==> config.mk <==
export PLATFORM = asap7
export DESIGN_NAME = bikelight_controller
export DESIGN_NICKNAME = d
export VERILOG_FILES = /design/src/rtl/bikelight_pkg.sv /design/src/rtl/bikelight_controller_modcounter.sv /design/src/rtl/bikelight_controller.sv
export SDC_FILE = /design/constraint.sdc
export NUM_CORES = 1
export LEC_CHECK = 0
export ABC_CLOCK_PERIOD_IN_PS = 470
export BUFFER_PORTS_ARGS = -buffer_cell BUFx2_ASAP7_75t_R
export CORE_ASPECT_RATIO = 0.8
export CORE_UTILIZATION = 54
export CORNER = WC
export DETAILED_ROUTE_END_ITERATION = 10
export GPL_ROUTABILITY_DRIVEN = 1
export GPL_TIMING_DRIVEN = 1
export PLACE_DENSITY = 0.81
export SKIP_LAST_GASP = 1
export SYNTH_ARGS = -nofsm -noshare
export SYNTH_HDL_FRONTEND = slang
export SYNTH_SLANG_ARGS = --single-unit
==> constraint.sdc <==
# times in ps, capacitances in fF
create_clock -name clk -period 470 [get_ports clk]
set_input_delay 117.5 -clock clk [delete_from_list [all_inputs] [get_ports clk]]
set_output_delay 117.5 -clock clk [all_outputs]
set_load 2 [all_outputs]
==> src/rtl/bikelight_pkg.sv <==
`default_nettype none
// ============================================================================
//  Module   : bikelight_pkg
//  Purpose  : Shared mode encodings and mode sequencing helper for the
//             bike light controller.
//  Revision : 1.0 - initial release
// ============================================================================
package bikelight_pkg;

    // Light modes; encodings are visible on the mode output port
    typedef enum logic [1:0] {
        MODE_OFF   = 2'b00,
        MODE_ON    = 2'b01,
        MODE_BLINK = 2'b10,
        MODE_DIM   = 2'b11
    } mode_t;

    // Short-press sequence: OFF -> ON -> BLINK -> DIM -> OFF
    function automatic mode_t next_mode(input mode_t m);
        case (m)
            MODE_OFF:   return MODE_ON;
            MODE_ON:    return MODE_BLINK;
            MODE_BLINK: return MODE_DIM;
            MODE_DIM:   return MODE_OFF;
            default:    return MODE_OFF;
        endcase
    endfunction

endpackage : bikelight_pkg
`default_nettype wire

==> src/rtl/bikelight_controller_modcounter.sv <==
`default_nettype none
// ============================================================================
//  Module   : modcounter
//  Purpose  : Modulo-N counter (0..N-1) with enable, synchronous restart and
//             a wrap pulse on the terminal count.
//  Revision : 1.0 - initial release
// ============================================================================
module modcounter #(
    parameter int N = 4,
    parameter int W = (N > 1) ? $clog2(N) : 1
) (
    input  logic         clk,
    input  logic         reset,
    input  logic         restart,
    input  logic         en,
    output logic [W-1:0] count,
    output logic         wrap
);

    logic [W-1:0] count_q;
    logic [W-1:0] count_d;

    // Terminal count only counts as a wrap while the counter is advancing
    assign wrap  = en && (count_q == W'(N - 1));
    assign count = count_q;

    // Next count: restart has priority, otherwise advance and wrap at N-1
    always_comb begin
        count_d = count_q;
        if (restart) begin
            count_d = '0;
        end else if (en) begin
            count_d = wrap ? '0 : count_q + W'(1);
        end
    end

    // Count register with synchronous reset
    always_ff @(posedge clk) begin
        if (reset) begin
            count_q <= '0;
        end else begin
            count_q <= count_d;
        end
    end

endmodule : modcounter
`default_nettype wire

==> src/rtl/bikelight_controller.sv <==
`default_nettype none
// ============================================================================
//  Module   : bikelight_controller
//  Purpose  : Bike light mode controller. Short presses step the mode
//             OFF -> ON -> BLINK -> DIM -> OFF, a long hold forces OFF, and
//             the LED drive is decoded from registered state only.
//  Revision : 1.0 - initial release
// ============================================================================
module bikelight_controller
    import bikelight_pkg::*;
#(
    parameter int BLINK_HALF = 5000,
    parameter int DIM_PERIOD = 4,
    parameter int DIM_ON     = 1,
    parameter int LONG_PRESS = 2000
) (
    input  logic       clk,
    input  logic       reset,
    input  logic       btn_rise,
    input  logic       btn_level,
    output logic       led,
    output logic [1:0] mode
);

    localparam int BLINK_W = (BLINK_HALF > 1) ? $clog2(BLINK_HALF) : 1;
    localparam int DIM_W   = (DIM_PERIOD > 1) ? $clog2(DIM_PERIOD) : 1;
    localparam int HOLD_W  = (LONG_PRESS > 1) ? $clog2(LONG_PRESS) : 1;

    // Reject parameter sets the counters cannot represent
    if (BLINK_HALF < 1) begin : g_bad_blink_half
        $error("bikelight_controller: BLINK_HALF must be >= 1");
    end
    if (DIM_PERIOD < 1) begin : g_bad_dim_period
        $error("bikelight_controller: DIM_PERIOD must be >= 1");
    end
    if (DIM_ON < 0 || DIM_ON > DIM_PERIOD) begin : g_bad_dim_on
        $error("bikelight_controller: DIM_ON must be in 0..DIM_PERIOD");
    end
    if (LONG_PRESS < 2) begin : g_bad_long_press
        $error("bikelight_controller: LONG_PRESS must be >= 2");
    end

    mode_t              mode_q;
    mode_t              mode_d;
    logic [HOLD_W-1:0]  hold_cnt_q;
    logic [HOLD_W-1:0]  hold_cnt_d;
    logic               long_fired_q;
    logic               long_fired_d;
    logic               blink_phase_q;
    logic               blink_phase_d;
    logic               force_off;

    logic               blink_run;
    logic               blink_wrap;
    logic [BLINK_W-1:0] blink_cnt;
    logic               dim_run;
    logic               dim_wrap;
    logic [DIM_W-1:0]   dim_cnt;

    // Hold tracking and mode sequencing; force-OFF overrides any short press
    always_comb begin
        hold_cnt_d   = '0;
        long_fired_d = 1'b0;
        force_off    = btn_level && (hold_cnt_q == HOLD_W'(LONG_PRESS - 1))
                       && !long_fired_q;
        if (btn_level) begin
            hold_cnt_d   = (hold_cnt_q == HOLD_W'(LONG_PRESS - 1)) ?
                           hold_cnt_q : hold_cnt_q + HOLD_W'(1);
            long_fired_d = long_fired_q || force_off;
        end

        mode_d = mode_q;
        if (force_off) begin
            mode_d = MODE_OFF;
        end else if (btn_rise && !long_fired_q) begin
            mode_d = next_mode(mode_q);
        end
    end

    // Counters run only while staying in their mode; entering or leaving clears them
    assign blink_run = (mode_q == MODE_BLINK) && (mode_d == MODE_BLINK);
    assign dim_run   = (mode_q == MODE_DIM)   && (mode_d == MODE_DIM);

    // Blink phase starts high on entry, toggles at each half-period wrap
    always_comb begin
        blink_phase_d = 1'b0;
        if (mode_d == MODE_BLINK) begin
            if (mode_q != MODE_BLINK) begin
                blink_phase_d = 1'b1;
            end else begin
                blink_phase_d = blink_wrap ? ~blink_phase_q : blink_phase_q;
            end
        end
    end

    // State registers with synchronous reset
    always_ff @(posedge clk) begin
        if (reset) begin
            mode_q        <= MODE_OFF;
            hold_cnt_q    <= '0;
            long_fired_q  <= 1'b0;
            blink_phase_q <= 1'b0;
        end else begin
            mode_q        <= mode_d;
            hold_cnt_q    <= hold_cnt_d;
            long_fired_q  <= long_fired_d;
            blink_phase_q <= blink_phase_d;
        end
    end

    modcounter #(
        .N (BLINK_HALF),
        .W (BLINK_W)
    ) u_blink_cnt (
        .clk     (clk),
        .reset   (reset),
        .restart (!blink_run),
        .en      (blink_run),
        .count   (blink_cnt),
        .wrap    (blink_wrap)
    );

    modcounter #(
        .N (DIM_PERIOD),
        .W (DIM_W)
    ) u_dim_cnt (
        .clk     (clk),
        .reset   (reset),
        .restart (!dim_run),
        .en      (dim_run),
        .count   (dim_cnt),
        .wrap    (dim_wrap)
    );

    // LED decode from registered state only, so no input can glitch the pin
    always_comb begin
        led = 1'b0;
        case (mode_q)
            MODE_OFF:   led = 1'b0;
            MODE_ON:    led = 1'b1;
            MODE_BLINK: led = blink_phase_q;
            MODE_DIM:   led = (32'(dim_cnt) < DIM_ON);
            default:    led = 1'b0;
        endcase
    end

    assign mode = mode_q;

endmodule : bikelight_controller
`default_nettype wire

==> impl_metrics.xml, run 1 <==
<?xml version="1.0" encoding="UTF-8"?>
<metrics>
  <group name="die">
    <metric name="fp.dieArea" unit="sq um">64.88</metric>
    <metric name="die_w" unit="um">8.759</metric>
    <metric name="floorplan.core_area" unit="sq um">34.35</metric>
    <metric name="chipHeight" unit="um">7.407</metric>
    <metric name="floorplan.initialDensity" unit="">0.5747</metric>
    <metric name="core.rowCount" unit="">19</metric>
    <metric name="num_io_pins" unit="">7</metric>
  </group>
  <group name="final_layout">
    <metric name="footprint_of_the_flip_flops_and_latches" unit="sq um">8.748</metric>
    <metric name="post_route_cells_drive_above_1_share" unit="">0.3939</metric>
    <metric name="final_area" unit="sq um">22.26</metric>
    <metric name="finish.utilization" unit="">0.6481</metric>
    <metric name="stdcell_count" unit="">203</metric>
    <metric name="areaGrowthSynthToFinish" unit="%">12.78</metric>
    <metric name="nNetsFinal" unit="">168</metric>
    <metric name="antenna_cells" unit="">0</metric>
    <metric name="num-fill-cells" unit="">175</metric>
    <metric name="layout.cells.most_common" unit="">DFFHQNx1_ASAP7_75t_R</metric>
    <metric name="layout.cells.most_common_list" unit="">30 x DFFHQNx1_ASAP7_75t_R, 25 x BUFx2_ASAP7_75t_R, 15 x NAND2x1_ASAP7_75t_R</metric>
    <metric name="area_used_by_multi_input_combinational_logic" unit="sq um">9.798</metric>
  </group>
  <group name="power">
    <metric name="ir_drop_worst_vdd" unit="uV">1298</metric>
    <metric name="power.leakage" unit="nW">285.0</metric>
    <metric name="powerDensity" unit="mW/mm^2">4565</metric>
  </group>
  <group name="placed_design">
    <metric name="place.detailed.hpwl" unit="um">221.5</metric>
    <metric name="dpl_cell_area" unit="sq um">21.49</metric>
    <metric name="port_buffers" unit="">6</metric>
    <metric name="cells_after_dpl" unit="">193</metric>
    <metric name="place.gp.congestion" unit="">0.5124</metric>
  </group>
  <group name="route">
    <metric name="totalWireLength" unit="um">288</metric>
    <metric name="wl_per_cell" unit="um">1.419</metric>
    <metric name="detail_route.vias_per_cell" unit="">6.153</metric>
    <metric name="dr.pass1.iters" unit="">3</metric>
    <metric name="number_of_vias_after_detailed_routing" unit="">1249</metric>
    <metric name="drt.antenna.violating_nets" unit="">0</metric>
    <metric name="first_drt_iteration_drcs" unit="">7</metric>
    <metric name="drc" unit="">0</metric>
  </group>
  <group name="setup_path">
    <metric name="cp_top_family" unit="">simple AND/OR/NAND/NOR gates</metric>
    <metric name="cp_cell_sequence" unit="">OR5x1 &gt; OR4x1 &gt; OR3x1 &gt; OR2x2 &gt; XOR2x2 &gt; AND2x4</metric>
    <metric name="worst_path_max_delay_cell" unit="">DFFHQNx1_ASAP7_75t_R</metric>
    <metric name="ff2ff_setup_slack" unit="ps">8</metric>
    <metric name="worstSetupStartpoint" unit="">u_blink_cnt.count[4]</metric>
    <metric name="critical_path_buf_inv_count" unit="">0</metric>
    <metric name="ff2ff_path_depth" unit="">6</metric>
    <metric name="reg_to_reg_startpoint" unit="">u_blink_cnt.count[4]</metric>
    <metric name="max_stage_delay" unit="ps">92</metric>
    <metric name="launching_element_type_of_the_critical_path" unit="">flop</metric>
    <metric name="rr_endpoint" unit="">u_blink_cnt.count[11]</metric>
    <metric name="worst_ep_arrival_time" unit="ps">518</metric>
    <metric name="crit_required" unit="ps">527</metric>
    <metric name="crit_path_max_fanout" unit="">4</metric>
    <metric name="cp_endpoint_kind" unit="">flop</metric>
    <metric name="ws_path_type" unit="">flop to flop</metric>
  </group>
  <group name="timing">
    <metric name="fin_worst_hold_slack" unit="ps">66.21</metric>
    <metric name="clock_skew" unit="ps">9.078</metric>
    <metric name="clock.fmax" unit="MHz">2165</metric>
    <metric name="worst_slew_margin_rel" unit="">0.7324</metric>
    <metric name="timing_max_transition_violations_final" unit="">0</metric>
    <metric name="fin_crit" unit="ps">461.8</metric>
    <metric name="tightestPinTransition" unit="ps">85.64</metric>
    <metric name="report.final.setup_viol" unit="">0</metric>
    <metric name="timing.final.hold_violations" unit="">0</metric>
    <metric name="final_min_period_over_clock_period" unit="">0.9827</metric>
  </group>
  <group name="yosys">
    <metric name="ys_ff_latch" unit="">30</metric>
    <metric name="yosys_warnings" unit="">1</metric>
    <metric name="synth-seq-area-share" unit="">0.4431</metric>
    <metric name="post_synth.cell_area_avg" unit="sq um">0.1371</metric>
    <metric name="mapped_cells" unit="">144</metric>
    <metric name="synth_fp_nets" unit="">148</metric>
    <metric name="ys_types" unit="">27</metric>
    <metric name="synthesis.area" unit="sq um">19.74</metric>
  </group>
  <group name="clocking">
    <metric name="cts_hold_buf" unit="">0</metric>
    <metric name="clockRootBuffer" unit="">BUFx2_ASAP7_75t_R</metric>
    <metric name="worst_skew_pair.late_latency" unit="ps">76</metric>
    <metric name="clock-sinks" unit="">30</metric>
    <metric name="cts.clk_slew.worst_paths" unit="ps">49</metric>
    <metric name="cts_inserted_buffers" unit="">5</metric>
    <metric name="maximum_clock_insertion_buffer_count" unit="">2</metric>
    <metric name="ctsHtreeMaxLevel" unit="">2</metric>
    <metric name="cts_tree" unit="">done</metric>
    <metric name="postCtsResizedCells" unit="">0</metric>
  </group>
  <group name="min_path">
    <metric name="hold_depth" unit="">3</metric>
    <metric name="timing.hold.worst_endpoint" unit="">mode[0]</metric>
    <metric name="min_delay_worst_type" unit="">input pin to flop</metric>
    <metric name="hold_path.startpoint" unit="">reset</metric>
  </group>
  <group name="grt">
    <metric name="grt_start_max_net_pins" unit="">13</metric>
    <metric name="grt_remaining_overflow" unit="">0</metric>
    <metric name="grt_pass1_vias" unit="">1268</metric>
    <metric name="grt_first_pass_wirelength" unit="um">498</metric>
    <metric name="grt_util_all_layers" unit="">0.06147</metric>
  </group>
  <group name="job">
    <metric name="drv.max_cap_violation_count" unit="">0</metric>
  </group>
  <group name="status">
    <metric name="outcome" unit="">finished clean</metric>
  </group>
</metrics>
cells in the mapped netlist:
cell                  number  area (sq um)
DFFHQNx1_ASAP7_75t_R      30         8.748
NAND2x1_ASAP7_75t_R       15         1.312
INVx1_ASAP7_75t_R         12        0.5249
AND2x2_ASAP7_75t_R         8        0.6998
AND3x1_ASAP7_75t_R         8        0.6998
OR3x1_ASAP7_75t_R          8        0.6998
AND3x2_ASAP7_75t_R         7        0.7144
OR4x1_ASAP7_75t_R          7        0.7144
OR2x2_ASAP7_75t_R          6        0.5249
AND4x1_ASAP7_75t_R         5        0.5103
BUFx2_ASAP7_75t_R          4        0.2916
NOR2x1_ASAP7_75t_R         4        0.3499
OAI21x1_ASAP7_75t_R        4        0.4666
XNOR2x2_ASAP7_75t_R        4        0.6415
XOR2x2_ASAP7_75t_R         4        0.6415
AND2x4_ASAP7_75t_R         3        0.4374
AO21x1_ASAP7_75t_R         2        0.1750
BUFx6f_ASAP7_75t_R         2        0.2916
OA211x2_ASAP7_75t_R        2        0.2333
OA21x2_ASAP7_75t_R         2        0.2041
AND4x2_ASAP7_75t_R         1        0.1166
AND5x1_ASAP7_75t_R         1        0.1166
AOI21x1_ASAP7_75t_R        1        0.1166
BUFx3_ASAP7_75t_R          1       0.08748
NOR3x1_ASAP7_75t_R         1        0.1604
OAI22x1_ASAP7_75t_R        1        0.1458
OR5x1_ASAP7_75t_R          1        0.1166
cell families after synthesis:
family          count (synthesis)  share of synthesized area
simple gates                   75                     0.3634
flops                          30                     0.4431
buf+inv                        19                    0.06056
compound gates                 12                    0.06795
xor+xnor                        8                    0.06499
power breakdown:
part / leakage, nW / switching (W) / total [W] / internal, W
Clock: 8.72 / 0.0000209 / 0.0000338 / 0.0000129
Sequential: 76.0 / 0.000000542 / 0.0000606 / 0.0000600
Combinational: 200 / 0.00000356 / 0.00000718 / 0.00000342
cell type report:
class / instances / area share
sequential: 30 / 0.3929
inverter: 12 / 0.02358
clock buffer: 6 / 0.02161
multi-input combinational: 95 / 0.4401
timing repair buffer: 20 / 0.06549
tap: 38 / 0.04977
clock inverter: 2 / 0.006549
how the worst max path moves through the flow:
stage                            end  slack (ps)  depth (start not counted)
2_1_floorplan  u_blink_cnt.count[11]         -14                          6
3_3_place_gp    u_blink_cnt.count[5]          18                          7
3_5_place_dp   u_blink_cnt.count[11]          13                          6
4_1_cts        u_blink_cnt.count[11]           5                          6
5_1_grt        u_blink_cnt.count[11]        -0.7                          6
6_report       u_blink_cnt.count[11]           8                          6
worst register-to-register path, delay by kind of cell, from the launching register on:
kind / cells / stage delay [ps]
xor gates and xnor gates: 1 / 55
DFF: 1 / 92
and+or+nand+nor: 5 / 298
per-layer routing:
layer,routed length (um),track usage,vias to the layer above,part of all wire
M1,-,-,523,-
M7,0,0,-,0
M4,19,0.02660,11,0.066
M6,0,0,0,0
M3,142,0.1288,44,0.49
M2,120,0.1241,671,0.42
M5,5,0.02143,0,0.017
through the flow:
stage               TNS (ps)  total power, W  setup slack, ps
finish                     0       0.0001016            8.154
floorplan             -14.40      0.00006916           -14.40
global route         -0.7400       0.0001042          -0.7400
CTS                        0       0.0001022            5.372
detailed placement         0      0.00007042            13.10
global placement           0      0.00007026            17.94
flip-flops by register name, summed over array words and instances, names as in the netlist:
register           count
u_dim_cnt.count        2
blink_phase_q          1
hold_cnt_q            11
long_fired_q           1
u_blink_cnt.count     13
mode                   2
repair_timing:
item	CTS	global route
hold endpoints to repair	0	0
endpoints found under the setup margin	0	1
setup buffers	0	2
(Power assumes the default switching activity.)
==> inputs of run 2 (changes only) <==
--- a/config.mk
+++ b/config.mk
@@ -15,4 +15,5 @@
 export GPL_TIMING_DRIVEN = 1
 export PLACE_DENSITY = 0.81
+export SETUP_SLACK_MARGIN = 40.0
 export SKIP_LAST_GASP = 1
 export SYNTH_ARGS = -nofsm -noshare
==> constraint.sdc (replaced) <==
# times in ps, capacitances in fF
create_clock -name clk -period 470 [get_ports clk]
set_input_delay 47 -clock clk [delete_from_list [all_inputs] [get_ports clk]]
set_output_delay 47 -clock clk [all_outputs]
set_load 2 [all_outputs]
==> run 2 against run 1 <==
Sequential share of layout area shrank 2.5 points; first-iteration DRC count is 130% higher; clock skew down 3.0 ps; hold slack lost 46 ps; critical endpoint is now blink_phase_q; final cell count up 8.9%; clock power increased by 10%; global-route usage increased by 0.29 points.
==> impl_metrics.xml, run 2 (synthesis results as in run 1) <==
<?xml version="1.0" encoding="UTF-8"?>
<metrics>
  <group name="route">
    <metric name="drc" unit="">0</metric>
    <metric name="detail_route.vias_per_cell" unit="">6.109</metric>
    <metric name="dr.pass1.iters" unit="">4</metric>
    <metric name="number_of_vias_after_detailed_routing" unit="">1350</metric>
    <metric name="wl_m3" unit="um">155</metric>
    <metric name="wl_per_cell" unit="um">1.475</metric>
    <metric name="totalWireLength" unit="um">326</metric>
    <metric name="first_drt_iteration_drcs" unit="">16</metric>
    <metric name="m2_length" unit="um">137</metric>
    <metric name="wl_m4" unit="um">27</metric>
    <metric name="drt.antenna.violating_nets" unit="">0</metric>
  </group>
  <group name="placed_design">
    <metric name="place.detailed.hpwl" unit="um">208.8</metric>
    <metric name="dpl_cell_area" unit="sq um">21.49</metric>
    <metric name="place.gp.congestion" unit="">0.5180</metric>
    <metric name="port_buffers" unit="">6</metric>
  </group>
  <group name="final_layout">
    <metric name="num-fill-cells" unit="">172</metric>
    <metric name="areaGrowthSynthToFinish" unit="%">20.39</metric>
    <metric name="post_route_cells_drive_above_1_share" unit="">0.4590</metric>
    <metric name="footprint_of_the_flip_flops_and_latches" unit="sq um">8.748</metric>
    <metric name="area_used_by_multi_input_combinational_logic" unit="sq um">9.929</metric>
    <metric name="layout.cells.most_common" unit="">BUFx2_ASAP7_75t_R</metric>
    <metric name="antenna_cells" unit="">0</metric>
    <metric name="layout.cells.most_common_list" unit="">39 x BUFx2_ASAP7_75t_R, 30 x DFFHQNx1_ASAP7_75t_R, 15 x NAND2x1_ASAP7_75t_R</metric>
    <metric name="largest_reg_flops" unit="">13</metric>
    <metric name="nNetsFinal" unit="">186</metric>
    <metric name="final_area" unit="sq um">23.77</metric>
  </group>
  <group name="setup_path">
    <metric name="crit_required" unit="ps">542</metric>
    <metric name="ws_path_type" unit="">flop to flop</metric>
    <metric name="cp_cell_sequence" unit="">BUFx3 &gt; NOR3x1 &gt; AND5x1 &gt; AND4x1 &gt; AND4x1 &gt; XNOR2x2 &gt; OA211x2</metric>
    <metric name="max_stage_delay" unit="ps">92</metric>
    <metric name="cp_endpoint_kind" unit="">flop</metric>
    <metric name="worst_ep_arrival_time" unit="ps">503</metric>
    <metric name="crit_path_max_fanout" unit="">3</metric>
    <metric name="worst_path_max_delay_cell" unit="">DFFHQNx1_ASAP7_75t_R</metric>
    <metric name="launching_element_type_of_the_critical_path" unit="">flop</metric>
    <metric name="critical-path-top-cell-by-count" unit="">AND4x1_ASAP7_75t_R</metric>
  </group>
  <group name="grt">
    <metric name="grt_util_all_layers" unit="">0.06435</metric>
    <metric name="grt.m4_usage" unit="">0.03103</metric>
    <metric name="grt_start_max_net_pins" unit="">13</metric>
    <metric name="grt_first_pass_wirelength" unit="um">522</metric>
    <metric name="grtUsagem2" unit="">0.1435</metric>
    <metric name="grt_pass1_vias" unit="">1255</metric>
    <metric name="grtUsagem3" unit="">0.1224</metric>
    <metric name="grt_most_used_layer" unit="">M2</metric>
    <metric name="grt_remaining_overflow" unit="">0</metric>
  </group>
  <group name="power">
    <metric name="powerDensity" unit="mW/mm^2">4437</metric>
    <metric name="ir_drop_worst_vdd" unit="uV">1344</metric>
    <metric name="power.leakage" unit="nW">317.3</metric>
  </group>
  <group name="timing">
    <metric name="worst_slew_margin_rel" unit="">0.7816</metric>
    <metric name="clock_skew" unit="ps">6.072</metric>
    <metric name="timing_max_transition_violations_final" unit="">0</metric>
    <metric name="setup-tns-final" unit="ps">0</metric>
    <metric name="clock.fmax" unit="MHz">2320</metric>
    <metric name="timing.final.hold_violations" unit="">0</metric>
    <metric name="report.final.setup_viol" unit="">0</metric>
    <metric name="tightestPinTransition" unit="ps">69.87</metric>
    <metric name="fin_crit" unit="ps">431.1</metric>
    <metric name="final_min_period_over_clock_period" unit="">0.9172</metric>
    <metric name="grt_setup_unrepaired" unit="">yes</metric>
  </group>
  <group name="job">
    <metric name="drv.max_cap_violation_count" unit="">0</metric>
  </group>
  <group name="die">
    <metric name="fp.dieArea" unit="sq um">64.88</metric>
    <metric name="num_io_pins" unit="">7</metric>
    <metric name="core.rowCount" unit="">19</metric>
    <metric name="die_w" unit="um">8.759</metric>
    <metric name="floorplan.initialDensity" unit="">0.5747</metric>
    <metric name="chipHeight" unit="um">7.407</metric>
    <metric name="floorplan.core_area" unit="sq um">34.35</metric>
  </group>
  <group name="min_path">
    <metric name="min_delay_worst_type" unit="">input pin to flop</metric>
  </group>
  <group name="clocking">
    <metric name="clockRootBuffer" unit="">BUFx2_ASAP7_75t_R</metric>
    <metric name="cts_inserted_buffers" unit="">5</metric>
    <metric name="clock-sinks" unit="">30</metric>
    <metric name="cts.clk_slew.worst_paths" unit="ps">44</metric>
    <metric name="cts_tree" unit="">done</metric>
    <metric name="worst_skew_pair.late_latency" unit="ps">75</metric>
    <metric name="maximum_clock_insertion_buffer_count" unit="">2</metric>
    <metric name="ctsHtreeMaxLevel" unit="">2</metric>
  </group>
  <group name="status">
    <metric name="outcome" unit="">finished clean</metric>
  </group>
</metrics>
run 2: cell count changes in the layout (fill, tap and decap cells not counted), sizes merged:
cell,change
INV,-2
AND4,+1
BUF,+19
run 2: final cells by class:
type                       instances  area share
multi-input combinational         96      0.4178
inverter                          12     0.02209
tap                               38     0.04663
clock buffer                       8     0.03006
timing repair buffer              37      0.1153
sequential                        30      0.3681
run 2: timing repair:
item	CTS	global route
hold buffers	1	0
setup endpoints to repair	14	8
endpoints found under the hold margin	1	0
pin swaps	3	8
gates cloned	1	0
setup buffers	9	9
resized for setup	4	1
run 2: metal layers:
metal / up-vias / share of wire
M1: 562 / -
M2: 716 / 0.42
M3: 62 / 0.48
M4: 10 / 0.083
M5: 0 / 0.015
M6: 0 / 0
M7: - / 0
run 2: path summary, 6_finish.rpt:
check | slack (ps) | endpoint | start | cells past startpoint
worst min-delay path | 20 | mode[0] | reset | 4
worst max-delay path | 39 | blink_phase_q | u_blink_cnt.count[1] | 7
worst min register to register | 100 | u_dim_cnt.count[0] | u_dim_cnt.count[0] | 1
worst max register to register | 39 | blink_phase_q | u_blink_cnt.count[1] | 7
run 2: per-stage QoR:
stage	instances	total power (W)	hold slack, ps	utilization	setup slack (ps)
floorplan	144	0.00006916	57.16	-	-14.39
global placement	193	0.00007007	84.25	0.6256	27.03
detailed placement	193	0.00007026	85.29	0.6256	18.45
CTS	212	0.0001060	19.11	0.6723	40.35
global route	221	0.0001083	15.65	0.6919	30.11
finish	221	0.0001055	20.29	0.6919	38.92
run 2: power breakdown:
part           switching [W]  internal [W]  leakage (nW)
Sequential       0.000000561     0.0000600          76.0
Combinational     0.00000377    0.00000348           231
Clock              0.0000198     0.0000175          10.4
run 2: critical path: cells and delay by family (launching register included):
family	cells	cell delay, ps
buffers and inverters	1	41
and+or+nand+nor	4	192
AOI/OAI and AO/OA	1	47
xor gates and xnor gates	1	55
DFF	1	92
==> inputs of run 3 (changes only) <==
- CORE_ASPECT_RATIO: 0.8 -> 1.1
- SYNTH_HIERARCHICAL: unset -> 1
- SYNTH_MINIMUM_KEEP_SIZE: unset -> 0
==> run 3 against run 2 <==
The run now ends with setup timing unresolved; non-clock buffer count increased by 11; register-to-register slack lost 130 ps; maximum frequency decreased by 23%; final cell count increased by 23%; sequential power hardly changed; hold slack got worse by 4.5 ps; wire length increased by 18%; clock skew increased by 2.2 ps; highest routed layer unchanged; final area up 18%; worst setup slack got worse by 130 ps; via count grew 23%.
==> impl_metrics.xml, run 3 <==
<?xml version="1.0" encoding="UTF-8"?>
<metrics>
  <group name="setup_path">
    <metric name="cp_cell_sequence" unit="">OR4x1 &gt; OR3x1 &gt; OR4x2 &gt; AND2x4 &gt; NAND2x2 &gt; NOR3x1 &gt; AND5x1 &gt; XNOR2x2 &gt; OA211x2 &gt; OR2x2 &gt; AND4x2</metric>
    <metric name="worst_path_max_delay_cell" unit="">DFFHQNx1_ASAP7_75t_R</metric>
    <metric name="crit_required" unit="ps">524</metric>
    <metric name="max_stage_delay" unit="ps">87</metric>
    <metric name="ff2ff_setup_slack" unit="ps">-90</metric>
    <metric name="launching_element_type_of_the_critical_path" unit="">flop</metric>
    <metric name="crit_path_max_fanout" unit="">2</metric>
    <metric name="worstSetupStartpoint" unit="">hold_cnt_q[7]</metric>
    <metric name="cp_endpoint_kind" unit="">flop</metric>
    <metric name="cp_top_family" unit="">simple AND/OR/NAND/NOR gates</metric>
    <metric name="ff2ff_path_depth" unit="">11</metric>
    <metric name="worst_ep_arrival_time" unit="ps">614</metric>
    <metric name="rr_endpoint" unit="">blink_phase_q</metric>
    <metric name="reg_to_reg_startpoint" unit="">hold_cnt_q[7]</metric>
    <metric name="ws_path_type" unit="">flop to flop</metric>
    <metric name="critical_path_buf_inv_count" unit="">0</metric>
  </group>
  <group name="min_path">
    <metric name="timing.hold.worst_endpoint" unit="">u_blink_cnt/count[11]</metric>
    <metric name="hold_path.startpoint" unit="">reset</metric>
    <metric name="hold_depth" unit="">3</metric>
    <metric name="min_delay_worst_type" unit="">input pin to flop</metric>
  </group>
  <group name="clocking">
    <metric name="worst_skew_pair.late_latency" unit="ps">75</metric>
    <metric name="clock-sinks" unit="">30</metric>
    <metric name="ctsHtreeMaxLevel" unit="">2</metric>
    <metric name="cts.clk_slew.worst_paths" unit="ps">46</metric>
    <metric name="maximum_clock_insertion_buffer_count" unit="">2</metric>
    <metric name="cts_inserted_buffers" unit="">5</metric>
    <metric name="clockRootBuffer" unit="">BUFx2_ASAP7_75t_R</metric>
    <metric name="cts_tree" unit="">done</metric>
    <metric name="cts_hold_buf" unit="">0</metric>
  </group>
  <group name="route">
    <metric name="number_of_vias_after_detailed_routing" unit="">1654</metric>
    <metric name="wl_m4" unit="um">25</metric>
    <metric name="dr.pass1.iters" unit="">3</metric>
    <metric name="detail_route.vias_per_cell" unit="">6.103</metric>
    <metric name="wl_m3" unit="um">214</metric>
    <metric name="drt.antenna.violating_nets" unit="">0</metric>
    <metric name="totalWireLength" unit="um">386</metric>
    <metric name="wl_per_cell" unit="um">1.424</metric>
    <metric name="drc" unit="">0</metric>
    <metric name="m2_length" unit="um">139</metric>
    <metric name="first_drt_iteration_drcs" unit="">54</metric>
  </group>
  <group name="final_layout">
    <metric name="num-fill-cells" unit="">178</metric>
    <metric name="areaGrowthSynthToFinish" unit="%">26.08</metric>
    <metric name="nNetsFinal" unit="">226</metric>
    <metric name="antenna_cells" unit="">0</metric>
    <metric name="layout.cells.most_common" unit="">BUFx2_ASAP7_75t_R</metric>
    <metric name="largest_reg_flops" unit="">13</metric>
    <metric name="layout.cells.most_common_list" unit="">40 x BUFx2_ASAP7_75t_R, 30 x DFFHQNx1_ASAP7_75t_R, 19 x INVx1_ASAP7_75t_R</metric>
    <metric name="post_route_cells_drive_above_1_share" unit="">0.4439</metric>
    <metric name="finish.utilization" unit="">0.7158</metric>
  </group>
  <group name="power">
    <metric name="ir_drop_worst_vdd" unit="uV">947.0</metric>
    <metric name="power.leakage" unit="nW">394.7</metric>
    <metric name="design_power_total" unit="W">0.0001102</metric>
    <metric name="powerDensity" unit="mW/mm^2">3927</metric>
  </group>
  <group name="die">
    <metric name="die_w" unit="um">8.120</metric>
    <metric name="floorplan.initialDensity" unit="">0.5677</metric>
    <metric name="num_io_pins" unit="">7</metric>
    <metric name="core.rowCount" unit="">24</metric>
    <metric name="chipHeight" unit="um">8.732</metric>
    <metric name="fp.dieArea" unit="sq um">70.90</metric>
    <metric name="floorplan.core_area" unit="sq um">39.19</metric>
  </group>
  <group name="timing">
    <metric name="timing_max_transition_violations_final" unit="">0</metric>
    <metric name="fin_worst_hold_slack" unit="ps">15.76</metric>
    <metric name="clock.fmax" unit="MHz">1785</metric>
    <metric name="final_min_period_over_clock_period" unit="">1.192</metric>
    <metric name="setup-tns-final" unit="ps">-918.0</metric>
    <metric name="report.final.setup_viol" unit="">16</metric>
    <metric name="tightestPinTransition" unit="ps">79.13</metric>
    <metric name="fin_crit" unit="ps">560.2</metric>
    <metric name="timing.final.hold_violations" unit="">0</metric>
    <metric name="grt_setup_unrepaired" unit="">yes</metric>
    <metric name="clock_skew" unit="ps">8.296</metric>
    <metric name="worst_slew_margin_rel" unit="">0.7527</metric>
    <metric name="post-route-worst-setup-slack" unit="ps">-90.19</metric>
  </group>
  <group name="yosys">
    <metric name="mapped_cells" unit="">174</metric>
    <metric name="synth_fp_nets" unit="">178</metric>
    <metric name="yosys_warnings" unit="">34</metric>
    <metric name="post_synth.cell_area_avg" unit="sq um">0.1279</metric>
    <metric name="synthesis.area" unit="sq um">22.25</metric>
  </group>
  <group name="grt">
    <metric name="grtUsagem3" unit="">0.1604</metric>
    <metric name="grt_most_used_layer" unit="">M3</metric>
    <metric name="grt_start_max_net_pins" unit="">13</metric>
    <metric name="grt_pass1_vias" unit="">1593</metric>
    <metric name="grtUsagem2" unit="">0.1319</metric>
    <metric name="grt_remaining_overflow" unit="">0</metric>
    <metric name="grt_first_pass_wirelength" unit="um">642</metric>
    <metric name="grt.m4_usage" unit="">0.02198</metric>
    <metric name="grt_util_all_layers" unit="">0.06998</metric>
  </group>
  <group name="placed_design">
    <metric name="place_worst_setup_slack" unit="ps">-84.24</metric>
    <metric name="place.gp.congestion" unit="">0.4968</metric>
    <metric name="port_buffers" unit="">6</metric>
    <metric name="place.detailed.hpwl" unit="um">268.4</metric>
  </group>
  <group name="job">
    <metric name="drv.max_cap_violation_count" unit="">0</metric>
  </group>
  <group name="status">
    <metric name="outcome" unit="">complete, but fails checks</metric>
    <metric name="violations_in_the_final_reports" unit="">setup timing</metric>
  </group>
</metrics>
-- run 3: power breakdown --
part	total [W]	switching (W)	internal [W]
Combinational	0.0000101	0.00000447	0.00000531
Sequential	0.0000604	0.000000349	0.0000600
Clock	0.0000397	0.0000196	0.0000200
-- run 3: through the flow --
step / std cells / area (sq um)
6_report: 271 / 28.05
5_1_grt: 271 / 28.05
4_1_cts: 264 / 27.43
3_5_place_dp: 248 / 25.66
3_3_place_gp: 248 / 25.66
2_1_floorplan: 174 / 22.38
-- run 3: worst register-to-register path: stages (launching register included) --
cell and delay, ps:
DFFHQNx1_ASAP7_75t_R 87, OR4x1_ASAP7_75t_R 63, OR3x1_ASAP7_75t_R 48, OR4x2_ASAP7_75t_R 71, AND2x4_ASAP7_75t_R 36, NAND2x2_ASAP7_75t_R 20
NOR3x1_ASAP7_75t_R 24, AND5x1_ASAP7_75t_R 38, XNOR2x2_ASAP7_75t_R 42, OA211x2_ASAP7_75t_R 36, OR2x2_ASAP7_75t_R 27, AND4x2_ASAP7_75t_R 50
-- run 3: metal layers --
layer / up-vias / part of all wire
M5: 0 / 0.018
M4: 8 / 0.065
M2: 891 / 0.36
M3: 72 / 0.55
M7: - / 0
M1: 683 / -
M6: 0 / 0
-- run 3: how the worst max path moves through the flow --
| stage | to | slack [ps] | cells after the start |
|---|---|---|---|
| after floorplan | blink_phase_q | -135 | 11 |
| after global placement | blink_phase_q | -79 | 11 |
| after detailed placement | blink_phase_q | -84 | 11 |
| after CTS | blink_phase_q | -87 | 11 |
| after global routing | blink_phase_q | -104 | 11 |
| final | blink_phase_q | -90 | 11 |
-- run 3: area by class of cell --
cell class              count  area (sq um)  area share
multi-input cells         115         12.06      0.4298
inverters                  22         1.064     0.03794
repair buffers             48         4.024      0.1435
flip-flops and latches     30         8.748      0.3119
well taps                  48         1.400     0.04990
clock buffers               8        0.7582     0.02703
-- run 3: repair_timing --
action,4_1_cts,5_1_grt
gates cloned,1,0
pin swaps,10,9
setup buffers,7,7
gates resized for setup,18,3
endpoints found under the setup margin,15,16
